`src/rtl/data_pipe_arb_pkg.sv`:
```
// Shared types and helpers for the round-robin address arbiter in front of the
// M2S pipe interconnect.
package data_pipe_arb_pkg;

  typedef enum logic {
    IDLE  = 1'b0,
    GRANT = 1'b1
  } arb_state_e;

  // Select index width: 1/2/3/4/5 bits for NUM <= 2/4/8/16/32.
  function automatic int calc_nsize(input int num);
    if (num <= 2)       return 1;
    else if (num <= 4)  return 2;
    else if (num <= 8)  return 3;
    else if (num <= 16) return 4;
    else                return 5;
  endfunction

  // Beat counter width; a limit of 0 (unbounded) still keeps one bit.
  function automatic int calc_csize(input int max_burst);
    int w;
    w = $clog2(max_burst + 1);
    return (w < 1) ? 1 : w;
  endfunction

  function automatic int unsigned wrap_inc(input int unsigned idx, input int unsigned num);
    return (idx == num - 32'd1) ? 32'd0 : idx + 32'd1;
  endfunction

endpackage

```
`src/rtl/data_pipe_rr_pick.sv`:
```
// Combinational round-robin pick: first set request at or after ptr,
// wrapping at NUM.
module data_pipe_rr_pick
  import data_pipe_arb_pkg::*;
#(
  parameter int NUM   = 8,
  parameter int NSIZE = calc_nsize(NUM)
) (
  input  logic [NUM-1:0]   req,
  input  logic [NSIZE-1:0] ptr,
  output logic [NSIZE-1:0] idx,
  output logic             found
);

  int                 j;
  logic [NSIZE-1:0]   jj;

  always_comb begin
    idx   = '0;
    found = 1'b0;
    j     = 0;
    jj    = '0;
    for (int i = 0; i < NUM; i++) begin
      j = int'(ptr) + i;
      if (j >= NUM) j = j - NUM;
      jj = NSIZE'(j);
      if (!found && req[jj]) begin
        idx   = jj;
        found = 1'b1;
      end
    end
  end

endmodule

```
`src/rtl/data_pipe_rr_addr_arbiter.sv`:
```
// Round-robin addr generator for the M2S pipe interconnect: holds a grant for
// up to MAX_BURST beats, then rotates to the next requester.
module data_pipe_rr_addr_arbiter
  import data_pipe_arb_pkg::*;
#(
  parameter int NUM       = 8,
  parameter int MAX_BURST = 16,
  parameter int NSIZE     = calc_nsize(NUM),
  parameter int CSIZE     = calc_csize(MAX_BURST)
) (
  input  logic             clock,
  input  logic             rst_n,
  input  logic             clk_en,
  input  logic [NUM-1:0]   s_valid,
  input  logic [NUM-1:0]   s_ready,
  output logic [NSIZE-1:0] addr,
  output logic             grant_vld,
  output logic [NUM-1:0]   grant_onehot,
  output logic             burst_done,
  output arb_state_e       dbg_state_o,
  output logic [NSIZE-1:0] dbg_ptr_o,
  output logic [CSIZE-1:0] dbg_cnt_o
);

  // Saturation point of the beat counter; with no burst limit it simply
  // parks at all-ones and is never used for release.
  localparam int               CNT_MAX_I = (MAX_BURST == 0) ? ((1 << CSIZE) - 1) : (MAX_BURST - 1);
  localparam logic [CSIZE-1:0] CNT_MAX   = CSIZE'(CNT_MAX_I);

  arb_state_e       state_q;
  logic [NSIZE-1:0] addr_q;
  logic [NSIZE-1:0] ptr_q;
  logic [CSIZE-1:0] cnt_q;
  logic             grant_vld_q;
  logic [NUM-1:0]   onehot_q;
  logic             burst_done_q;

  logic             hs;
  logic             burst_last;
  logic             release_gnt;
  logic [NSIZE-1:0] ptr_next;
  logic [NUM-1:0]   pick_req;
  logic [NSIZE-1:0] pick_ptr;
  logic [NSIZE-1:0] pick_idx;
  logic             pick_found;
  logic [NUM-1:0]   pick_onehot;

  // A beat transfers on the granted stream when both its valid and the
  // interconnect's ready are high in the same enabled cycle; other ready
  // bits are ignored.
  assign hs          = clk_en & grant_vld_q & s_valid[addr_q] & s_ready[addr_q];
  assign burst_last  = (MAX_BURST != 0) && hs && (cnt_q == CNT_MAX);
  assign release_gnt = burst_last || !s_valid[addr_q];
  assign ptr_next    = NSIZE'(wrap_inc(32'(addr_q), NUM));

  // In GRANT the pick looks ahead for the regrant target; a burst-limited
  // stream is masked so it cannot immediately win again.
  always_comb begin
    pick_req = s_valid;
    pick_ptr = ptr_q;
    if (state_q == GRANT) begin
      pick_ptr = ptr_next;
      if (burst_last) pick_req[addr_q] = 1'b0;
    end
  end

  data_pipe_rr_pick #(
    .NUM   (NUM),
    .NSIZE (NSIZE)
  ) u_pick (
    .req   (pick_req),
    .ptr   (pick_ptr),
    .idx   (pick_idx),
    .found (pick_found)
  );

  assign pick_onehot = NUM'(1) << pick_idx;

  always_ff @(posedge clock) begin
    if (!rst_n) begin
      state_q      <= IDLE;
      addr_q       <= '0;
      ptr_q        <= '0;
      cnt_q        <= '0;
      grant_vld_q  <= 1'b0;
      onehot_q     <= '0;
      burst_done_q <= 1'b0;
    end else if (!clk_en) begin
      burst_done_q <= 1'b0;
    end else begin
      burst_done_q <= 1'b0;
      case (state_q)
        IDLE: begin
          if (pick_found) begin
            addr_q      <= pick_idx;
            onehot_q    <= pick_onehot;
            grant_vld_q <= 1'b1;
            cnt_q       <= '0;
            state_q     <= GRANT;
          end
        end
        GRANT: begin
          if (release_gnt) begin
            burst_done_q <= 1'b1;
            ptr_q        <= ptr_next;
            if (pick_found) begin
              addr_q   <= pick_idx;
              onehot_q <= pick_onehot;
              cnt_q    <= '0;
            end else begin
              grant_vld_q <= 1'b0;
              onehot_q    <= '0;
              state_q     <= IDLE;
            end
          end else if (hs && (cnt_q != CNT_MAX)) begin
            cnt_q <= cnt_q + 1'b1;
          end
        end
        default: begin
          state_q     <= IDLE;
          grant_vld_q <= 1'b0;
          onehot_q    <= '0;
        end
      endcase
    end
  end

  assign addr         = addr_q;
  assign grant_vld    = grant_vld_q;
  assign grant_onehot = onehot_q;
  assign burst_done   = burst_done_q;
  assign dbg_state_o  = state_q;
  assign dbg_ptr_o    = ptr_q;
  assign dbg_cnt_o    = cnt_q;

endmodule

```
`config.mk`:
```
export PLATFORM = ihp-sg13g2
export DESIGN_NAME = data_pipe_rr_addr_arbiter
export DESIGN_NICKNAME = d
export VERILOG_FILES = /design/src/rtl/data_pipe_arb_pkg.sv /design/src/rtl/data_pipe_rr_pick.sv /design/src/rtl/data_pipe_rr_addr_arbiter.sv
export SDC_FILE = /design/constraint.sdc
export NUM_CORES = 1
export LEC_CHECK = 0
export BUFFER_PORTS_ARGS = -buffer_cell sg13g2_buf_2
export CORE_MARGIN = 20
export CORE_UTILIZATION = 35
export DETAILED_ROUTE_END_ITERATION = 8
export PLACE_DENSITY_LB_ADDON = 0.12
export SETUP_SLACK_MARGIN = 0.4
export SYNTH_ARGS = -nofsm -noshare
export SYNTH_HDL_FRONTEND = slang
export SYNTH_HIERARCHICAL = 1
export SYNTH_SLANG_ARGS = --single-unit
```
`constraint.sdc`:
```
create_clock -name clock -period 7.4 [get_ports clock]
set_input_delay 1.85 -clock clock [delete_from_list [all_inputs] [get_ports clock]]
set_output_delay 1.85 -clock clock [all_outputs]
set_load 0.03 [all_outputs]
```
`ihp-sg13g2_excerpts/config.mk`:
```
# Excerpt of ihp-sg13g2/config.mk
# A value set with ?= is a default, which the design's own settings replace.
export DONT_USE_CELLS += \
sg13g2_lgcp_1 \
sg13g2_sighold \
sg13g2_slgcp_1 \
sg13g2_dfrbp_2
export CORE_MARGIN ?= 17.5
export PLACE_DENSITY ?= 0.65
export MIN_ROUTING_LAYER    ?= Metal2
export MAX_ROUTING_LAYER    ?= Metal5
```
`ihp-sg13g2_excerpts/tech.lef`:
```
# Excerpt of ihp-sg13g2/lef/sg13g2_tech.lef
LAYER Metal1
  TYPE ROUTING ;
  DIRECTION HORIZONTAL ;
  PITCH 0.42 ;
  WIDTH 0.16 ;
END Metal1
LAYER Metal2
  TYPE ROUTING ;
  DIRECTION VERTICAL ;
  PITCH 0.48 ;
  WIDTH 0.20 ;
END Metal2
LAYER Metal3
  TYPE ROUTING ;
  DIRECTION HORIZONTAL ;
  PITCH 0.42 ;
  WIDTH 0.20 ;
END Metal3
LAYER Metal4
  TYPE ROUTING ;
  DIRECTION VERTICAL ;
  PITCH 0.48 ;
  WIDTH 0.20 ;
END Metal4
LAYER Metal5
  TYPE ROUTING ;
  DIRECTION HORIZONTAL ;
  PITCH 0.42 ;
  WIDTH 0.20 ;
END Metal5
# Excerpt of ihp-sg13g2/lef/sg13g2_stdcell.lef
SITE CoreSite
  CLASS CORE ;
  SIZE 0.48 BY 3.78 ;
END CoreSite
```
`ihp-sg13g2_excerpts/setRC.tcl`:
```
# Excerpt of ihp-sg13g2/setRC.tcl
# Resistance in kohm and capacitance in pF, per um of wire. Final timing uses extracted values instead.
set_layer_rc -layer Metal2 -resistance 2.53519E-03 -capacitance 1.69121E-04
set_layer_rc -layer Metal3 -resistance 1.54329E-03 -capacitance 1.82832E-04
set_layer_rc -layer Metal4 -resistance 6.31424E-04 -capacitance 1.66454E-04
set_layer_rc -layer Metal5 -resistance 6.84051E-04 -capacitance 8.57431E-05
set_wire_rc -signal -resistance 2.07259E-03 -capacitance 1.73072E-04
set_wire_rc -clock -resistance 2.48603E-03 -capacitance 1.44812E-04
```
`ihp-sg13g2_excerpts/cells.lib`:
```
/* An excerpt, not the whole library; the values are those that the flow read. It holds, for a
   selection of cell families, the type with the most instances after synthesis of the first run.
   Some cells of the worst setup path after layout of the first run are included. Delay tables are
   given for some arcs of that path, cut to the rows and columns near its slews and loads. Where
   several tables fit an arc's edges, the slowest sets its delay; tables that set no delay on this
   path are left out. Further tables are examples, with their first few index points only. Other
   cells, attributes and tables are omitted. */
/* ihp-sg13g2/lib/sg13g2_stdcell_typ_1p20V_25C.lib */
library (sg13g2_stdcell_typ_1p20V_25C) {
  delay_model : table_lookup;
  capacitive_load_unit (1,pf);
  leakage_power_unit : "1pW";
  time_unit : "1ns";
  voltage_unit : "1V";
  nom_temperature : 25;
  nom_voltage : 1.2;
  operating_conditions (sg13g2_stdcell_typ_1p20V_25C) {
    process : 1;
    temperature : 25;
    voltage : 1.2;
  }
  lu_table_template (TIMING_DELAY_7x7ds1) {
    variable_1 : input_net_transition;
    variable_2 : total_output_net_capacitance;
  }
  power_lut_template (passive_POWER_7x1ds1) {
    variable_1 : input_transition_time;
  }
  cell (sg13g2_a221oi_1) {
    area : 14.5152;
    pin (Y) {
      direction : "output";
      function : "!((A1*A2)+(B1*B2)+C1)";
      timing () {
        related_pin : "A2";
        timing_sense : negative_unate;
        timing_type : combinational;
        when : "(A1 * B1 * !B2 * !C1)";
        cell_rise (TIMING_DELAY_7x7ds1) {
          index_1 ("0.0186, 0.0966");
          index_2 ("0.001, 0.0234");
          values ( \
            "0.118621, 0.318279", \
            "0.148888, 0.349803" \
          );
        }
      }
    }
    pin (A1) {
      direction : "input";
      capacitance : 0.00296655;
    }
    pin (A2) {
      direction : "input";
      capacitance : 0.00300247;
    }
    pin (B1) {
      direction : "input";
      capacitance : 0.00292453;
    }
    pin (B2) {
      direction : "input";
      capacitance : 0.00302059;
    }
    pin (C1) {
      direction : "input";
      capacitance : 0.0028559;
    }
  }
  cell (sg13g2_and3_2) {
    area : 12.7008;
    pin (X) {
      direction : "output";
      function : "(A*B*C)";
      timing () {
        related_pin : "C";
        timing_sense : positive_unate;
        timing_type : combinational;
        cell_rise (TIMING_DELAY_7x7ds1) {
          index_1 ("0.0966, 0.174, 0.3294");
          index_2 ("0.001, 0.0468");
          values ( \
            "0.155033, 0.24422", \
            "0.177916, 0.268346", \
            "0.214039, 0.307874" \
          );
        }
      }
    }
    pin (A) {
      direction : "input";
      capacitance : 0.00255446;
    }
    pin (B) {
      direction : "input";
      capacitance : 0.00252396;
    }
    pin (C) {
      direction : "input";
      capacitance : 0.00252784;
    }
  }
  cell (sg13g2_buf_2) {
    area : 9.072;
    pin (X) {
      direction : "output";
      function : "A";
      timing () {
        related_pin : "A";
        timing_sense : positive_unate;
        timing_type : combinational;
        cell_rise (TIMING_DELAY_7x7ds1) {
          index_1 ("0.0186, 0.0966");
          index_2 ("0.001, 0.0468");
          values ( \
            "0.0560683, 0.126202", \
            "0.0935084, 0.164723" \
          );
        }
      }
    }
    pin (A) {
      direction : "input";
      capacitance : 0.00261926;
    }
  }
  cell (sg13g2_dfrbpq_1) {
    area : 48.9888;
    cell_leakage_power : 510.516;
    pin (Q) {
      direction : "output";
      function : "IQ";
    }
    pin (CLK) {
      direction : "input";
      capacitance : 0.00276968;
      internal_power () {
        rise_power (passive_POWER_7x1ds1) {
          index_1 ("0.0186, 0.0966, 0.174");
          values ( \
            "0.0110468, 0.0106605, 0.0106869" \
          );
        }
      }
    }
    pin (D) {
      direction : "input";
      capacitance : 0.00141962;
    }
    pin (RESET_B) {
      direction : "input";
      capacitance : 0.00508666;
    }
    ff (IQ,IQN) {
      clear : "RESET_B'";
      clocked_on : "CLK";
      next_state : "D";
    }
  }
  cell (sg13g2_mux2_1) {
    area : 18.144;
    cell_leakage_power : 246.339;
    pin (X) {
      direction : "output";
      function : "(!S*A0)+(S*A1)";
      timing () {
        related_pin : "A1";
        timing_sense : positive_unate;
        timing_type : combinational;
        cell_rise (TIMING_DELAY_7x7ds1) {
          index_1 ("0.0186, 0.0966, 0.174");
          index_2 ("0.001, 0.0234, 0.039");
          values ( \
            "0.0739772, 0.147182, 0.190821", \
            "0.10688, 0.181721, 0.225516", \
            "0.128941, 0.206308, 0.25024" \
          );
        }
      }
    }
    pin (A0) {
      direction : "input";
      capacitance : 0.00278055;
    }
    pin (A1) {
      direction : "input";
      capacitance : 0.00288461;
    }
    pin (S) {
      direction : "input";
      capacitance : 0.00505031;
    }
  }
  cell (sg13g2_nand2_1) {
    area : 7.2576;
    cell_leakage_power : 81.2456;
    pin (Y) {
      direction : "output";
      function : "!(A*B)";
    }
    pin (A) {
      direction : "input";
      capacitance : 0.00288593;
    }
    pin (B) {
      direction : "input";
      capacitance : 0.00297812;
    }
  }
  cell (sg13g2_nand3b_1) {
    area : 12.7008;
    pin (Y) {
      direction : "output";
      function : "!(!A_N*B*C)";
      timing () {
        related_pin : "B";
        timing_sense : negative_unate;
        timing_type : combinational;
        cell_fall (TIMING_DELAY_7x7ds1) {
          index_1 ("0.174, 0.3294, 0.6408");
          index_2 ("0.001, 0.0234");
          values ( \
            "0.0980159, 0.25704", \
            "0.121287, 0.31072", \
            "0.153734, 0.397579" \
          );
        }
      }
    }
    pin (A_N) {
      direction : "input";
      capacitance : 0.00222256;
    }
    pin (B) {
      direction : "input";
      capacitance : 0.00297309;
    }
    pin (C) {
      direction : "input";
      capacitance : 0.00298984;
    }
  }
  cell (sg13g2_nor2_1) {
    area : 7.2576;
    cell_leakage_power : 82.9235;
    pin (Y) {
      direction : "output";
      function : "!(A+B)";
    }
    pin (A) {
      direction : "input";
      capacitance : 0.00304068;
    }
    pin (B) {
      direction : "input";
      capacitance : 0.00291906;
    }
  }
  cell (sg13g2_nor3_2) {
    area : 16.3296;
    pin (Y) {
      direction : "output";
      function : "!(A+B+C)";
      timing () {
        related_pin : "C";
        timing_sense : negative_unate;
        timing_type : combinational;
        cell_rise (TIMING_DELAY_7x7ds1) {
          index_1 ("0.0186, 0.0966, 0.174");
          index_2 ("0.001, 0.0468");
          values ( \
            "0.0462979, 0.253526", \
            "0.0695274, 0.282839", \
            "0.0837911, 0.313448" \
          );
        }
      }
    }
    pin (A) {
      direction : "input";
      capacitance : 0.00575969;
    }
    pin (B) {
      direction : "input";
      capacitance : 0.0057518;
    }
    pin (C) {
      direction : "input";
      capacitance : 0.00557185;
    }
  }
}
```
==> Word level (Yosys, flattened, before mapping) <==
Cells that the tools add are included.
{ "totals": {"regBits": 22, "inputBits": 19, "out_inout_bits": 22, "wordCells": 150} }
{ "op_classes": {"n_addsub": 17, "magnitude_cmp": 18, "eq_ne": 7, "shifts": 1, "mux": 69, "bitwise": 6, "reduce_logical": 25} }
{ "ops": {"columns": ["op", "n"], "rows": [
  ["3-bit 2-to-1 mux", 20],
  ["8-bit 2-to-1 mux", 5],
  ["3-bit by 4-bit less-than comparator with 1-bit output, second input constant", 9],
  ["1-bit binary-select mux with 3-bit select", 10],
  ["4-bit greater-or-equal comparator, second input constant", 7],
  ["1-bit 2-to-1 mux", 25],
  ["3-bit by 1-bit subtractor with 3-bit output, second input constant", 8],
  ["3-bit by 3-bit adder with 4-bit output, second input constant", 4],
  ["8-bit one-hot mux with 2 select lines", 1],
  ["5-bit 2-to-1 mux", 3],
  ["1-bit logical AND", 10],
  ["5-bit one-hot mux with 2 select lines", 1],
  ["3-bit AND reduction", 3],
  ["3-bit by 2-bit adder with 4-bit output, second input constant", 2],
  ["8-bit bitwise AND", 1],
  ["1-bit logical NOT", 8],
  ["8-bit inverter", 1],
  ["1-bit by 3-bit << shifter with 8-bit output, first input constant", 1],
  ["3-bit one-hot mux with 2 select lines", 1],
  ["5-bit by 1-bit adder with 5-bit output, second input constant", 1],
  ["5-bit by 4-bit equality test with 1-bit output, second input constant", 1],
  ["5-bit by 4-bit != test with 1-bit output, second input constant", 1],
  ["3-bit by 1-bit adder with 4-bit output, second input constant", 1],
  ["3-bit by 4-bit greater-or-equal comparator with 1-bit output, second input constant", 1],
  ["13 further kinds", 18]
]} }

==> Longest topological paths before layout <==
Gate-level depths: netlist of the first run.
{ "logic_depth": {"depth_word": 36, "ltp_mapped": 17, "ltp_nobuf": 16} }

==> Cells and area by module <==
Netlist of the first run, hierarchy kept.
{ "modules_own_cells": {"columns": ["mod", "instances", "cells_per_inst", "area_per_inst_um2", "seq_area_each_um2"], "rows": [
  ["data_pipe_rr_addr_arbiter", 1, 187, 2870.2, 1077.8],
  ["data_pipe_rr_pick", 1, 106, 1429.6, 0.0]
]} }

==> Worst setup path after synthesis of the first run <==
Ideal clock, no wire load.
{ "synth_path": {"kind": "input-to-reg", "from": "input port s_valid[5]", "to": "register cnt_q[1] (netlist: dbg_cnt_o[1])", "setup_ps": 138, "arrival_time_ps": 3926, "required_ps": 7262, "setup_slack_ps": 3336, "path_stages": 15, "n_path_buf": 0, "cell_sequence": "nor2b_1 -> mux4_1 -> a21oi_2 -> nor3_2 -> and3_2 -> a21oi_1 -> mux2_2 -> a221oi_1 -> and3_1 -> nand3_1 -> or2_2 -> and4_1 -> a221oi_1 -> nand2_1 -> a221oi_1"} }
{ "synth_via": {"elab_chain_len": 34, "elab_cells_between_ends": 54, "classes_between": "1 x eq/ne; 31 x mux; 3 x bitwise; 19 x reduce/logical"} }
{ "synth_lines": {"columns": ["item", "line", "text"], "rows": [
  ["start, declared", "data_pipe_rr_addr_arbiter.sv:14", "input logic [NUM-1:0] s_valid,"],
  ["1-bit binary-select mux with 3-bit select *", "data_pipe_rr_addr_arbiter.sv:51", "assign hs = clk_en & grant_vld_q & s_valid[addr_q] & s_ready[addr_q];"],
  ["1-bit 2-to-1 mux (implied by the code) *", "data_pipe_rr_addr_arbiter.sv:51", null],
  ["1-bit bitwise AND * (2 in a row)", "data_pipe_rr_addr_arbiter.sv:51", null],
  ["1-bit logical AND *", "data_pipe_rr_addr_arbiter.sv:52", "assign burst_last = (MAX_BURST != 0) && hs && (cnt_q == CNT_MAX);"],
  ["8-bit 2-to-1 mux *", "data_pipe_rr_addr_arbiter.sv:63", "if (burst_last) pick_req[addr_q] = 1'b0;"],
  ["8-bit 2-to-1 mux *", "data_pipe_rr_addr_arbiter.sv:61", "if (state_q == GRANT) begin"],
  ["via pick_req[7]", "data_pipe_rr_addr_arbiter.sv:42", "logic [NUM-1:0] pick_req;"],
  ["1-bit binary-select mux with 3-bit select", "data_pipe_rr_pick.sv:27", "if (!found && req[jj]) begin"],
  ["[... 19 more ...]", null, null],
  ["1-bit 2-to-1 mux", "data_pipe_rr_pick.sv:27", null],
  ["1-bit logical NOT", "data_pipe_rr_pick.sv:27", null],
  ["1-bit logical AND", "data_pipe_rr_pick.sv:27", null],
  ["1-bit 2-to-1 mux *", "data_pipe_rr_pick.sv:27", null],
  ["via pick_found", "data_pipe_rr_addr_arbiter.sv:45", "logic pick_found;"],
  ["5-bit 2-to-1 mux *", null, null],
  ["5-bit 2-to-1 mux", "data_pipe_rr_addr_arbiter.sv:103", "if (release_gnt) begin"],
  ["5-bit one-hot mux with 2 select lines *", "data_pipe_rr_addr_arbiter.sv:92", "case (state_q)"],
  ["end signal, assigned", "data_pipe_rr_addr_arbiter.sv:116", "cnt_q <= cnt_q + 1'b1;"],
  ["end, declared", "data_pipe_rr_addr_arbiter.sv:33", "logic [CSIZE-1:0] cnt_q;"]
]} }
The timed path passes the listed nets; every way through them passes the cells marked *. The select of a mux whose other input is x is not followed.
A chain may end at the register's enable or synchronous reset.

==> Worst setup path in the final report of the first run <==
{ "layout_path": {"from": "input port s_ready[6]", "to": "register onehot_q[2] (netlist: grant_onehot[2])"} }
{ "layout_via": {"elab_chain_len": 34, "elab_cells_between_ends": 61, "classes_between": "2 x eq/ne; 1 x shift; 40 x mux; 1 x bitwise; 17 x reduce/logical"} }
{ "layout_lines": {"columns": ["item", "line", "text"], "rows": [
  ["start, declared", "data_pipe_rr_addr_arbiter.sv:15", "input logic [NUM-1:0] s_ready,"],
  ["1-bit binary-select mux with 3-bit select *", "data_pipe_rr_addr_arbiter.sv:51", null],
  ["1-bit 2-to-1 mux (implied by the code) *", "data_pipe_rr_addr_arbiter.sv:51", null],
  ["1-bit bitwise AND *", "data_pipe_rr_addr_arbiter.sv:51", null],
  ["1-bit logical AND *", "data_pipe_rr_addr_arbiter.sv:52", null],
  ["8-bit 2-to-1 mux *", "data_pipe_rr_addr_arbiter.sv:63", null],
  ["8-bit 2-to-1 mux *", "data_pipe_rr_addr_arbiter.sv:61", null],
  ["via pick_req[6]", "data_pipe_rr_addr_arbiter.sv:42", null],
  ["1-bit binary-select mux with 3-bit select", "data_pipe_rr_pick.sv:27", null],
  ["[... 20 more ...]", null, null],
  ["1-bit logical NOT", "data_pipe_rr_pick.sv:27", null],
  ["1-bit logical AND", "data_pipe_rr_pick.sv:27", null],
  ["3-bit 2-to-1 mux *", "data_pipe_rr_pick.sv:27", null],
  ["via pick_idx[1]", "data_pipe_rr_addr_arbiter.sv:44", "logic [NSIZE-1:0] pick_idx;"],
  ["1-bit by 3-bit << shifter with 8-bit output *", "data_pipe_rr_addr_arbiter.sv:77", "assign pick_onehot = NUM'(1) << pick_idx;"],
  ["8-bit 2-to-1 mux", "data_pipe_rr_addr_arbiter.sv:106", "if (pick_found) begin"],
  ["8-bit 2-to-1 mux", "data_pipe_rr_addr_arbiter.sv:103", null],
  ["8-bit one-hot mux with 2 select lines *", "data_pipe_rr_addr_arbiter.sv:92", null],
  ["end signal, assigned", "data_pipe_rr_addr_arbiter.sv:96", "onehot_q <= pick_onehot;"],
  ["end signal, assigned", "data_pipe_rr_addr_arbiter.sv:108", "onehot_q <= pick_onehot;"],
  ["end, declared", "data_pipe_rr_addr_arbiter.sv:35", "logic [NUM-1:0] onehot_q;"]
]} }
Marks and branches as above.

==> Cells and area after synthesis of the first run, for the excerpt's cell types <==
{ "synth_cell_usage": {"columns": ["lib_cell", "n", "area_um2"], "rows": [
  ["nand2_1", 28, 203.2],
  ["mux2_1", 25, 453.6],
  ["nor2_1", 24, 174.2],
  ["dfrbpq_1", 22, 1077.8],
  ["a221oi_1", 8, 116.1],
  ["nand3b_1", 4, 50.8],
  ["and3_2", 3, 38.1],
  ["nor3_2", 1, 16.3],
  ["buf_2", 1, 9.1],
  ["other types (31)", 177, 2160.7],
  ["all cells", 293, 4299.9]
]} }

==> Slew, load and delay along the final worst setup path of the first run <==
With extracted wires. A load is pins plus wire; the timer also models wire resistance, so a delay can differ from the table's value at that load.
{ "layout_path_start": {"kind": "input-to-reg", "input_arrival_ns": 1.8500} }
{ "layout_arcs": {"columns": ["lib_cell", "arc", "edge_in_out", "wire_delay_in_ns", "input_slew_ns", "fanout", "load_pF", "arc_delay_ns", "out_arrival_ns"], "rows": [
  ["buf_2", "A to X", "rise to rise", 0.0000, 0.0001, 1, 0.0035, 0.0509, 1.9010],
  ["mux2_1", "A0 to X", "rise to rise", 0.0000, 0.0186, 1, 0.0045, 0.0885, 1.9895],
  ["a22oi_1", "A2 to Y", "rise to fall", 0.0000, 0.0364, 3, 0.0138, 0.1105, 2.1000],
  ["a21o_1", "A2 to X", "fall to fall", 0.0002, 0.1117, 4, 0.0194, 0.1894, 2.2896],
  ["nor3_2", "C to Y", "fall to rise", 0.0003, 0.0764, 5, 0.0239, 0.1691, 2.4591],
  ["and3_2", "C to X", "rise to rise", 0.0001, 0.1837, 4, 0.0191, 0.2158, 2.6750],
  ["a21oi_1", "A2 to Y", "rise to fall", 0.0003, 0.0651, 6, 0.0290, 0.1834, 2.8586],
  ["mux2_2", "A1 to X", "fall to fall", 0.0008, 0.2016, 5, 0.0195, 0.2226, 3.0820],
  ["mux4_1", "A2 to X", "fall to fall", 0.0001, 0.0641, 6, 0.0316, 0.2899, 3.3720],
  ["nor4_2", "C to Y", "fall to rise", 0.0008, 0.1220, 1, 0.0044, 0.1414, 3.5142],
  ["a21oi_1", "A2 to Y", "rise to fall", 0.0000, 0.1075, 3, 0.0153, 0.1420, 3.6562],
  ["nor2b_1", "B_N to Y", "fall to fall", 0.0002, 0.1105, 1, 0.0042, 0.1040, 3.7604],
  ["a221oi_1", "A2 to Y", "fall to rise", 0.0000, 0.0293, 5, 0.0209, 0.3003, 4.0607],
  ["nand3b_1", "B to Y", "rise to fall", 0.0003, 0.3161, 2, 0.0068, 0.1678, 4.2289],
  ["nor2_1", "A to Y", "fall to rise", 0.0000, 0.1188, 1, 0.0043, 0.0905, 4.3194],
  ["mux2_1", "A1 to X", "rise to rise", 0.0000, 0.0678, 1, 0.0023, 0.0990, 4.4184]
]} }
{ "layout_capture": {"arrival_time_ns": 4.4185, "required_ns": 7.4701, "setup_slack_ns": 3.0516} }

==> impl_metrics.xml, run 1 <==
<?xml version="1.0" encoding="UTF-8"?>
<metrics>
  <group name="status">
    <metric name="status" unit="">complete, no violations</metric>
  </group>
  <group name="clock_network">
    <metric name="cts_inserted_buffers" unit="">5</metric>
    <metric name="tritoncts_clock_tree" unit="">done</metric>
    <metric name="tritoncts_num_sinks" unit="">22</metric>
    <metric name="post_cts.repair.setup_buffers" unit="">0</metric>
    <metric name="cts_max_path_buffers" unit="">2</metric>
    <metric name="path_clk_slew" unit="ps">40</metric>
    <metric name="cts_hold_buf" unit="">0</metric>
    <metric name="cts-resized-gates" unit="">0</metric>
    <metric name="clk_root_buffer_cell" unit="">sg13g2_buf_4</metric>
    <metric name="htree_levels" unit="">2</metric>
    <metric name="clkLatencyLatePin" unit="ps">190</metric>
  </group>
  <group name="route">
    <metric name="remaining_design_rule_violation_count" unit="">0</metric>
    <metric name="antenna_violation_net_count_after_detailed_routing" unit="">0</metric>
    <metric name="vias" unit="">2270</metric>
    <metric name="viasPerCell" unit="">6.22</metric>
    <metric name="dr.first_iter.drc_count" unit="">120</metric>
    <metric name="wl_per_cell" unit="um">24.1</metric>
    <metric name="dr.pass1.iters" unit="">4</metric>
    <metric name="wl" unit="um">8790</metric>
  </group>
  <group name="sta">
    <metric name="min_period_over_period" unit="%">58.8</metric>
    <metric name="min_period" unit="ps">4350</metric>
    <metric name="achievable-frequency" unit="MHz">230</metric>
    <metric name="slew-limit-headroom" unit="%">84.3</metric>
    <metric name="fin_setup_tns" unit="ps">0</metric>
    <metric name="transition_time_of_the_tightest_slew_check_pin" unit="ps">393</metric>
    <metric name="fanout_violations" unit="">0</metric>
    <metric name="rsz0062_at_grt" unit="">no</metric>
    <metric name="whs" unit="ps">302</metric>
    <metric name="setup_viol" unit="">0</metric>
    <metric name="report.final.slew_viol_count" unit="">0</metric>
    <metric name="finalClockSkew" unit="ps">8.77</metric>
    <metric name="hold_viol_final" unit="">0</metric>
  </group>
  <group name="synth">
    <metric name="yosys_most_used_dff" unit="">sg13g2_dfrbpq_1</metric>
    <metric name="yosysWarnings" unit="">4</metric>
    <metric name="synth.cell_area" unit="sq mm">0.00430</metric>
    <metric name="postSynthAreaPerCell" unit="sq um">14.7</metric>
    <metric name="synth_cell_type_count" unit="">40</metric>
    <metric name="synth_cells" unit="">293</metric>
    <metric name="postSynthRegisterBits" unit="">22</metric>
    <metric name="ys_seq_area_share" unit="%">25.1</metric>
  </group>
  <group name="die">
    <metric name="rows" unit="">28</metric>
    <metric name="taps" unit="">0</metric>
    <metric name="core_region_area" unit="sq mm">0.0117</metric>
    <metric name="die_area" unit="sq mm">0.0228</metric>
    <metric name="io_pins" unit="">41</metric>
    <metric name="floorplan.initialDensity" unit="%">36.8</metric>
    <metric name="die_x" unit="um">151</metric>
    <metric name="chipHeight" unit="um">151</metric>
  </group>
  <group name="place">
    <metric name="io_buffer_count" unit="">40</metric>
    <metric name="routabilityCongestion" unit="">0.537</metric>
    <metric name="postPlaceCellArea" unit="sq mm">0.00464</metric>
    <metric name="detailedPlacementHpwl" unit="um">7240</metric>
  </group>
  <group name="power">
    <metric name="power_leakage" unit="nW">448</metric>
    <metric name="power_switching" unit="W">0.000149</metric>
    <metric name="seq_power_share" unit="%">41.3</metric>
    <metric name="sw_frac_of_total" unit="%">33.6</metric>
    <metric name="power_density_over_the_cells" unit="mW/mm^2">94.0</metric>
    <metric name="power.clock.fraction" unit="%">12.1</metric>
    <metric name="max-vdd-ir-drop" unit="mV">0.618</metric>
    <metric name="cell_internal_pwr" unit="W">0.000294</metric>
    <metric name="share_comb_of_total_power" unit="%">46.5</metric>
  </group>
  <group name="cells_and_area">
    <metric name="n_antenna_cell" unit="">0</metric>
    <metric name="fin_area" unit="sq mm">0.00472</metric>
    <metric name="layout.filler_cells" unit="">781</metric>
    <metric name="synthesis_to_layout_area_growth" unit="%">9.75</metric>
    <metric name="post_route_cells_drive_above_1_share" unit="%">17.5</metric>
    <metric name="register_area" unit="sq mm">0.00108</metric>
    <metric name="highest_count_cells_in_the_layout_ignoring_fill_and_taps" unit="">sg13g2_buf_2, sg13g2_nand2_1, sg13g2_mux2_1</metric>
    <metric name="final_common_cell" unit="">sg13g2_buf_2</metric>
    <metric name="multi_input_area" unit="sq mm">0.00280</metric>
    <metric name="num-nets-final" unit="">384</metric>
  </group>
  <group name="job">
    <metric name="number_of_max_cap_violations" unit="">0</metric>
  </group>
  <group name="grt">
    <metric name="grt.overflow.total" unit="">0</metric>
    <metric name="grt_max_degree" unit="">9</metric>
    <metric name="first_pass_grt_wire_length" unit="um">14100</metric>
    <metric name="first_global_vias" unit="">2274</metric>
    <metric name="grt_antenna_before_repair" unit="">0</metric>
    <metric name="grt.total_usage" unit="%">5.44</metric>
  </group>
  <group name="setup_path">
    <metric name="worstSetupStartpointType" unit="">primary input</metric>
    <metric name="timing_worst_setup_path_type" unit="">primary input to flop</metric>
    <metric name="timing.critical_path.required" unit="ps">7470</metric>
    <metric name="crit_fanout" unit="">6</metric>
    <metric name="worst-endpoint-arrival" unit="ps">4420</metric>
    <metric name="end_kind" unit="">flop</metric>
  </group>
  <group name="hold_path">
    <metric name="hold_path_class" unit="">flop to flop</metric>
  </group>
</metrics>
## flip-flops by register name, indices dropped and copies added, names as in the netlist
signal        count
addr              3
burst_done        1
dbg_cnt_o         5
dbg_ptr_o         3
dbg_state_o       1
grant_onehot      8
grant_vld         1
## per-stage QoR
stage	std cells	utilization [%]	worst slack (ps)	total power, W
6_report	365	40.4	3050	0.000444
5_1_grt	365	40.4	2820	0.000470
4_1_cts	365	40.4	3070	0.000446
3_5_place_dp	358	39.7	2880	0.000391
3_3_place_gp	358	39.7	2870	0.000394
2_1_floorplan	314	-	3340	0.000366
## final timing paths
kind / slack (ps) / end / depth (start not counted) / start
worst min register to register: 300 / dbg_cnt_o[4]$_SDFFE_PN0P_ / 2 / dbg_cnt_o[4]$_SDFFE_PN0P_
worst min-delay path: 300 / dbg_cnt_o[4]$_SDFFE_PN0P_ / 2 / dbg_cnt_o[4]$_SDFFE_PN0P_
worst max register to register: 4210 / grant_onehot[2]$_SDFFE_PN0P_ / 16 / addr[0]$_SDFFE_PN0P_
worst max-delay path: 3050 / grant_onehot[2]$_SDFFE_PN0P_ / 16 / s_ready[6]
## logic make-up (layout without fill, tap and decap cells)
kind of cell | count (synthesis) | in the layout | synth area share (%)
other | 1 | 22 | 0.169
multiplexers | 40 | 40 | 21.3
AND/OR/NAND/NOR | 132 | 132 | 27.6
flip-flops | 22 | 22 | 25.1
XOR/XNOR | 4 | 4 | 1.35
AO/OA/AOI/OAI | 60 | 60 | 14.8
buffers and inverters | 34 | 85 | 9.71
## critical path, stage by stage
cell	delay, ps
sg13g2_buf_2	50
sg13g2_mux2_1	90
sg13g2_a22oi_1	110
sg13g2_a21o_1	190
sg13g2_nor3_2	170
sg13g2_and3_2	220
sg13g2_a21oi_1	180
sg13g2_mux2_2	220
sg13g2_mux4_1	290
sg13g2_nor4_2	140
sg13g2_a21oi_1	140
sg13g2_nor2b_1	100
sg13g2_a221oi_1	300
sg13g2_nand3b_1	170
sg13g2_nor2_1	90
sg13g2_mux2_1	100
## layer usage
metal	GRT usage (%)	wire, um	part of all wire (%)
Metal5	0	0	0
Metal4	0	279	3.2
Metal3	9.49	4340	49
Metal2	12.6	4170	47
## power groups by stage
stage,Combinational (W),Clock (W),Sequential [W]
after floorplan,0.000171,0,0.000194
after global routing,0.000224,0.0000608,0.000185
after global placement,0.000208,0,0.000186
after CTS,0.000206,0.0000559,0.000184
final,0.000206,0.0000538,0.000183
after detailed placement,0.000206,0,0.000186
## synth_stat cells, types with 2 or more instances
| cell | count | area [sq um] |
|---|---|---|
| sg13g2_nand3b_1 | 4 | 50.8 |
| sg13g2_a221oi_1 | 8 | 116 |
| sg13g2_and4_1 | 2 | 29.0 |
| sg13g2_nand2b_1 | 4 | 36.3 |
| sg13g2_buf_4 | 5 | 72.6 |
| sg13g2_or2_1 | 5 | 45.4 |
| sg13g2_buf_8 | 3 | 70.8 |
| sg13g2_mux4_1 | 9 | 343 |
| sg13g2_nor2_2 | 2 | 21.8 |
| sg13g2_mux2_2 | 6 | 120 |
| sg13g2_dfrbpq_1 | 22 | 1080 |
| sg13g2_nor2_1 | 24 | 174 |
| sg13g2_nor4_1 | 3 | 32.7 |
| sg13g2_o21ai_1 | 16 | 145 |
| sg13g2_a21o_1 | 5 | 63.5 |
| sg13g2_mux2_1 | 25 | 454 |
| sg13g2_inv_1 | 21 | 114 |
| sg13g2_and2_1 | 20 | 181 |
| sg13g2_a22oi_1 | 7 | 75.9 |
| sg13g2_buf_16 | 3 | 136 |
| sg13g2_a21oi_1 | 21 | 191 |
| sg13g2_a21oi_2 | 3 | 43.5 |
| sg13g2_nand3_1 | 8 | 72.6 |
| sg13g2_xnor2_1 | 3 | 43.5 |
| sg13g2_nand2_1 | 28 | 203 |
| sg13g2_and3_2 | 3 | 38.1 |
| sg13g2_nor3_1 | 5 | 45.4 |
| sg13g2_nor2b_1 | 16 | 145 |
## final cells by class
type                            count  area share (%)
Multi-Input combinational cell    236            59.3
Sequential cell                    22            22.8
Timing Repair Buffer               57            10.3
Tie cell                           22            3.38
Inverter                           21            2.42
Clock buffer                        5            1.54
Clock inverter                      2           0.231
Note: power is estimated with default switching activity, not from simulation.
==> run 2, diff against run 1 <==
- clock period: 7.4 -> 3.9 ns (I/O delays scaled with it)
==> impl_metrics.xml, run 2 (synthesized netlist as in run 1, its figures left out) <==
<?xml version="1.0" encoding="UTF-8"?>
<metrics>
  <group name="route">
    <metric name="metal4RoutedLength" unit="um">138</metric>
    <metric name="metal3WireLength" unit="um">4500</metric>
    <metric name="viasPerCell" unit="">6.19</metric>
    <metric name="wl_per_cell" unit="um">24.8</metric>
    <metric name="vias" unit="">2290</metric>
    <metric name="wl_metal2" unit="um">4550</metric>
    <metric name="dr.pass1.iters" unit="">4</metric>
    <metric name="dr.first_iter.drc_count" unit="">103</metric>
    <metric name="remaining_design_rule_violation_count" unit="">0</metric>
    <metric name="wl" unit="um">9190</metric>
    <metric name="antenna_violation_net_count_after_detailed_routing" unit="">0</metric>
  </group>
  <group name="clock_network">
    <metric name="path_clk_slew" unit="ps">50</metric>
    <metric name="htree_levels" unit="">2</metric>
    <metric name="clk_root_buffer_cell" unit="">sg13g2_buf_4</metric>
    <metric name="cts_inserted_buffers" unit="">5</metric>
    <metric name="clkLatencyLatePin" unit="ps">190</metric>
    <metric name="tritoncts_clock_tree" unit="">done</metric>
    <metric name="cts_max_path_buffers" unit="">2</metric>
    <metric name="cts_hold_buf" unit="">0</metric>
    <metric name="tritoncts_num_sinks" unit="">22</metric>
  </group>
  <group name="cells_and_area">
    <metric name="post_route_cells_drive_above_1_share" unit="%">20.3</metric>
    <metric name="n_antenna_cell" unit="">0</metric>
    <metric name="final_common_cell" unit="">sg13g2_buf_2</metric>
    <metric name="layout.filler_cells" unit="">778</metric>
    <metric name="synthesis_to_layout_area_growth" unit="%">11.8</metric>
    <metric name="largest_reg_flops" unit="">8</metric>
    <metric name="highest_count_cells_in_the_layout_ignoring_fill_and_taps" unit="">sg13g2_buf_2, sg13g2_nand2_1, sg13g2_mux2_1</metric>
    <metric name="fin_area" unit="sq mm">0.00481</metric>
    <metric name="num-nets-final" unit="">389</metric>
  </group>
  <group name="setup_path">
    <metric name="end_kind" unit="">flop</metric>
    <metric name="crit_fanout" unit="">5</metric>
    <metric name="worstSetupStartpointType" unit="">primary input</metric>
    <metric name="timing.critical_path.required" unit="ps">3970</metric>
    <metric name="worst-endpoint-arrival" unit="ps">3380</metric>
    <metric name="timing_worst_setup_path_type" unit="">primary input to flop</metric>
  </group>
  <group name="sta">
    <metric name="min_period" unit="ps">3310</metric>
    <metric name="hold_viol_final" unit="">0</metric>
    <metric name="report.final.slew_viol_count" unit="">0</metric>
    <metric name="slew-limit-headroom" unit="%">79.7</metric>
    <metric name="finalClockSkew" unit="ps">6.04</metric>
    <metric name="fin_setup_tns" unit="ps">0</metric>
    <metric name="achievable-frequency" unit="MHz">302</metric>
    <metric name="rsz0062_at_grt" unit="">no</metric>
    <metric name="transition_time_of_the_tightest_slew_check_pin" unit="ps">509</metric>
    <metric name="post-route-worst-setup-slack" unit="ps">590</metric>
    <metric name="setup_viol" unit="">0</metric>
    <metric name="min_period_over_period" unit="%">84.9</metric>
    <metric name="fanout_violations" unit="">0</metric>
  </group>
  <group name="die">
    <metric name="taps" unit="">0</metric>
    <metric name="die_area" unit="sq mm">0.0228</metric>
    <metric name="floorplan.initialDensity" unit="%">36.8</metric>
    <metric name="die_x" unit="um">151</metric>
    <metric name="rows" unit="">28</metric>
    <metric name="io_pins" unit="">41</metric>
    <metric name="chipHeight" unit="um">151</metric>
    <metric name="core_region_area" unit="sq mm">0.0117</metric>
  </group>
  <group name="grt">
    <metric name="grt.overflow.total" unit="">0</metric>
    <metric name="grt_max_degree" unit="">9</metric>
    <metric name="grt.total_usage" unit="%">5.62</metric>
    <metric name="first_pass_grt_wire_length" unit="um">14600</metric>
    <metric name="first_global_vias" unit="">2391</metric>
    <metric name="grt_antenna_before_repair" unit="">0</metric>
  </group>
  <group name="power">
    <metric name="power_density_over_the_cells" unit="mW/mm^2">177</metric>
    <metric name="power_leakage" unit="nW">441</metric>
    <metric name="max-vdd-ir-drop" unit="mV">1.66</metric>
    <metric name="report.power.total" unit="W">0.000852</metric>
  </group>
  <group name="hold_path">
    <metric name="hold_path_class" unit="">flop to flop</metric>
  </group>
  <group name="place">
    <metric name="io_buffer_count" unit="">40</metric>
    <metric name="placement.setup.worst_slack" unit="ps">211</metric>
    <metric name="postPlaceCellArea" unit="sq mm">0.00466</metric>
    <metric name="detailedPlacementHpwl" unit="um">7520</metric>
    <metric name="routabilityCongestion" unit="">0.537</metric>
  </group>
  <group name="job">
    <metric name="number_of_max_cap_violations" unit="">0</metric>
  </group>
  <group name="status">
    <metric name="status" unit="">complete, no violations</metric>
  </group>
</metrics>
==> run 2: cell types whose count changed in the layout (fill, tap and decap cells not counted) <==
cell            delta
sg13g2_a21oi_1     -8
sg13g2_a21oi_2     +8
sg13g2_nand2_1     -1
sg13g2_buf_1       +3
sg13g2_nand2_2     +1
sg13g2_buf_2       +2
==> run 2: area by class of cell <==
| type | instances | area (sq um) | area share, % |
|---|---|---|---|
| clock inverters | 2 | 10.9 | 0.227 |
| clock buffers | 5 | 72.6 | 1.51 |
| inverters | 21 | 114 | 2.38 |
| tie cells | 22 | 160 | 3.32 |
| multi-input cells | 236 | 2840 | 59.2 |
| flip-flops and latches | 22 | 1080 | 22.4 |
| repair buffers | 62 | 526 | 10.9 |
==> run 2: stage by stage <==
| step | instances | util, % | hold WS (ps) |
|---|---|---|---|
| floorplan | 314 | - | 348 |
| global placement | 361 | 39.9 | 279 |
| detailed placement | 361 | 39.9 | 298 |
| CTS | 368 | 40.6 | 311 |
| global route | 370 | 41.1 | 331 |
| finish | 370 | 41.1 | 306 |
==> run 2: worst paths after layout <==
kind	from	endpoint	slack, ps	depth (start not counted)
max	s_ready[6]	grant_onehot[3]$_SDFFE_PN0P_	590	19
min	dbg_cnt_o[4]$_SDFFE_PN0P_	dbg_cnt_o[4]$_SDFFE_PN0P_	310	2
max reg2reg	addr[0]$_SDFFE_PN0P_	dbg_cnt_o[1]$_SDFFE_PN0P_	920	15
min reg2reg	dbg_cnt_o[4]$_SDFFE_PN0P_	dbg_cnt_o[4]$_SDFFE_PN0P_	310	2
==> run 2: what timing repair did <==
item / in CTS / in global routing
endpoints found under the setup margin: 0 / 13
gates resized for setup: 0 / 9
setup buffers: 0 / 2
==> run 2: power breakdown <==
group / internal [W] / switching [W] / total (W)
clock: 0.0000488 / 0.0000511 / 0.000100
combinational: 0.000180 / 0.000221 / 0.000402
sequential: 0.000335 / 0.0000156 / 0.000350
==> run 2: critical path, stage by stage <==
cell	delay (ps)
sg13g2_buf_2	50
sg13g2_mux2_1	90
sg13g2_a22oi_1	110
sg13g2_a21o_1	200
sg13g2_nor3_2	130
sg13g2_and3_2	230
sg13g2_a21oi_2	110
sg13g2_buf_1	120
sg13g2_mux4_1	240
sg13g2_mux2_1	170
sg13g2_nor4_2	160
sg13g2_a21oi_1	140
sg13g2_nand3_1	70
sg13g2_a22oi_1	60
sg13g2_a221oi_1	90
sg13g2_buf_2	130
sg13g2_nand3_1	110
sg13g2_nor2_1	100
sg13g2_mux2_1	100
==> run 2: per-layer routing <==
layer / global-route usage (%) / share of wire (%) / vias to the layer above
Metal5: 0 / 0.044 / -
Metal4: 0 / 1.5 / 2
Metal3: 9.83 / 49 / 37
Metal2: 13.0 / 49 / 1058
Metal1: - / - / 1193
==> run 3, diff against run 2 <==
- clock period: 3.9 -> 2.9 ns (I/O delays scaled with it)
==> impl_metrics.xml, run 3 (synthesized netlist as in run 1, its figures left out) <==
<?xml version="1.0" encoding="UTF-8"?>
<metrics>
  <group name="status">
    <metric name="violations" unit="">negative setup slack</metric>
    <metric name="status" unit="">finished with violations</metric>
  </group>
  <group name="place">
    <metric name="detailedPlacementHpwl" unit="um">7850</metric>
    <metric name="place.detailed.instances" unit="">420</metric>
    <metric name="routabilityCongestion" unit="">0.477</metric>
    <metric name="io_buffer_count" unit="">40</metric>
  </group>
  <group name="clock_network">
    <metric name="clk_root_buffer_cell" unit="">sg13g2_buf_4</metric>
    <metric name="htree_levels" unit="">2</metric>
    <metric name="cts_hold_buf" unit="">0</metric>
    <metric name="clkLatencyLatePin" unit="ps">190</metric>
    <metric name="cts_inserted_buffers" unit="">5</metric>
    <metric name="path_clk_slew" unit="ps">50</metric>
    <metric name="tritoncts_clock_tree" unit="">done</metric>
    <metric name="cts_max_path_buffers" unit="">2</metric>
    <metric name="tritoncts_num_sinks" unit="">22</metric>
  </group>
  <group name="hold_path">
    <metric name="timing.hold.worst_path_depth" unit="">2</metric>
    <metric name="hold_path_class" unit="">flop to flop</metric>
    <metric name="hold_path_start" unit="">dbg_cnt_o[4]$_SDFFE_PN0P_</metric>
    <metric name="hold_path_end" unit="">dbg_cnt_o[4]$_SDFFE_PN0P_</metric>
  </group>
  <group name="die">
    <metric name="rows" unit="">28</metric>
    <metric name="taps" unit="">0</metric>
    <metric name="chipHeight" unit="um">151</metric>
    <metric name="die_x" unit="um">151</metric>
    <metric name="io_pins" unit="">41</metric>
    <metric name="floorplan.initialDensity" unit="%">36.8</metric>
    <metric name="core_region_area" unit="sq mm">0.0117</metric>
    <metric name="die_area" unit="sq mm">0.0228</metric>
  </group>
  <group name="cells_and_area">
    <metric name="n_antenna_cell" unit="">0</metric>
    <metric name="largest_reg_flops" unit="">8</metric>
    <metric name="synthesis_to_layout_area_growth" unit="%">30.6</metric>
    <metric name="highest_count_cells_in_the_layout_ignoring_fill_and_taps" unit="">sg13g2_buf_1, sg13g2_buf_2, sg13g2_nand2_1</metric>
    <metric name="final_common_cell" unit="">sg13g2_buf_1</metric>
    <metric name="num-nets-final" unit="">468</metric>
    <metric name="final_cells" unit="">449</metric>
    <metric name="post_route_cells_drive_above_1_share" unit="%">21.8</metric>
    <metric name="layout.filler_cells" unit="">762</metric>
  </group>
  <group name="sta">
    <metric name="post-route-worst-setup-slack" unit="ps">-46.0</metric>
    <metric name="min_period" unit="ps">2950</metric>
    <metric name="rsz0062_at_grt" unit="">yes</metric>
    <metric name="hold_viol_final" unit="">0</metric>
    <metric name="whs" unit="ps">306</metric>
    <metric name="fanout_violations" unit="">0</metric>
    <metric name="achievable-frequency" unit="MHz">339</metric>
    <metric name="report.final.slew_viol_count" unit="">0</metric>
    <metric name="setup_viol" unit="">13</metric>
    <metric name="transition_time_of_the_tightest_slew_check_pin" unit="ps">505</metric>
    <metric name="finalClockSkew" unit="ps">1.39</metric>
    <metric name="min_period_over_period" unit="%">102</metric>
    <metric name="slew-limit-headroom" unit="%">79.9</metric>
  </group>
  <group name="route">
    <metric name="dr.first_iter.drc_count" unit="">185</metric>
    <metric name="wl_per_cell" unit="um">21.9</metric>
    <metric name="viasPerCell" unit="">5.52</metric>
    <metric name="wl" unit="um">9840</metric>
    <metric name="remaining_design_rule_violation_count" unit="">0</metric>
    <metric name="vias" unit="">2477</metric>
    <metric name="dr.pass1.iters" unit="">4</metric>
    <metric name="antenna_violation_net_count_after_detailed_routing" unit="">0</metric>
  </group>
  <group name="setup_path">
    <metric name="crit_fanout" unit="">6</metric>
    <metric name="reg2reg_to" unit="">grant_onehot[1]$_SDFFE_PN0P_</metric>
    <metric name="worstPathCellList" unit="">buf_8, nor2b_2, mux4_1, a21oi_2, nor3_2, and3_2, a21oi_2, mux2_2, buf_1, mux4_1, buf_1, nor2_2, nand2_1, nor2_2, buf_1, nor2b_1, a22oi_1, buf_2, nand3b_1, nor2_1, mux2_1</metric>
    <metric name="end_kind" unit="">flop</metric>
    <metric name="cp_slowest_cell" unit="">sg13g2_mux4_1</metric>
    <metric name="r2r_setup_slack" unit="ps">10</metric>
    <metric name="worst-endpoint-arrival" unit="ps">3020</metric>
    <metric name="crit-reg2reg-launch" unit="">addr[1]$_SDFFE_PN0P_</metric>
    <metric name="worstSetupStartpointType" unit="">primary input</metric>
    <metric name="crit_path_largest_cell_delay" unit="ps">210</metric>
    <metric name="worst-r2r-cell-count" unit="">21</metric>
    <metric name="timing.critical_path.required" unit="ps">2980</metric>
    <metric name="crit_path_top_cell_by_count" unit="">sg13g2_buf_1</metric>
    <metric name="timing_worst_setup_path_type" unit="">primary input to flop</metric>
  </group>
  <group name="grt">
    <metric name="grt.overflow.total" unit="">0</metric>
    <metric name="grt_max_degree" unit="">9</metric>
    <metric name="first_pass_grt_wire_length" unit="um">15000</metric>
    <metric name="first_global_vias" unit="">2423</metric>
    <metric name="grt_antenna_before_repair" unit="">0</metric>
    <metric name="grt.total_usage" unit="%">5.81</metric>
  </group>
  <group name="job">
    <metric name="number_of_max_cap_violations" unit="">0</metric>
  </group>
  <group name="power">
    <metric name="max-vdd-ir-drop" unit="mV">1.51</metric>
    <metric name="power_leakage" unit="nW">400</metric>
    <metric name="power_density_over_the_cells" unit="mW/mm^2">228</metric>
  </group>
</metrics>
==> run 3: power breakdown <==
group          switching [W]  internal [W]  total [W]
Clock              0.0000713     0.0000657   0.000137
Sequential         0.0000184      0.000450   0.000468
Combinational       0.000346      0.000327   0.000673
==> run 3: cell type report <==
type                       count  area (sq um)  area share [%]
inverter                      21           114            2.03
clock inverter                 2          10.9           0.194
timing repair buffer         141          1290            23.0
multi-input combinational    236          2890            51.5
clock buffer                   5          72.6            1.29
tie                           22           160            2.84
sequential                    22          1080            19.2
==> run 3: routing by layer <==
| metal | wire length [um] | track usage (%) | share of wire [%] |
|---|---|---|---|
| Metal5 | 0 | 0 | 0 |
| Metal4 | 142 | 0 | 1.4 |
| Metal3 | 4290 | 9.03 | 44 |
| Metal2 | 5400 | 14.9 | 55 |
==> run 3: repair_timing <==
item	in CTS	in global routing
gates resized for setup	17	9
endpoints found under the setup margin	18	18
pin swaps	21	18
setup buffers	11	11
cloned	0	0
==> run 3: metrics by stage <==
step	power, W	area [sq um]	setup slack [ps]	util, %	setup TNS, ps
after floorplan	0.000937	4500	12.3	-	0
after global placement	0.00109	5160	-282	44.1	-3040
after detailed placement	0.00109	5160	-328	44.1	-3710
after CTS	0.00126	5460	-32.1	46.7	-63.3
after global routing	0.00136	5620	-242	48.1	-2810
final	0.00128	5620	-46.0	48.1	-436
==> run 3: worst max-delay path by stage <==
stage                                               to  depth (start not counted)  slack (ps)  startpoint
after floorplan           grant_onehot[2]$_SDFFE_PN0P_                         15          10  s_ready[2]
after global placement    grant_onehot[5]$_SDFFE_PN0P_                         18        -280  s_ready[2]
after detailed placement  grant_onehot[5]$_SDFFE_PN0P_                         18        -330  s_ready[2]
after CTS                 grant_onehot[5]$_SDFFE_PN0P_                         19         -30  s_valid[4]
after global routing      grant_onehot[5]$_SDFFE_PN0P_                         20        -240  s_ready[1]
final                     grant_onehot[1]$_SDFFE_PN0P_                         21         -50  s_valid[5]
==> run 3: worst max-delay path: cells and delay by family <==
family | cells | cell delay (ps)
multiplexers | 4 | 650
AND/OR/NAND/NOR | 9 | 940
buffers and inverters | 5 | 450
AO/OA/AOI/OAI | 3 | 260
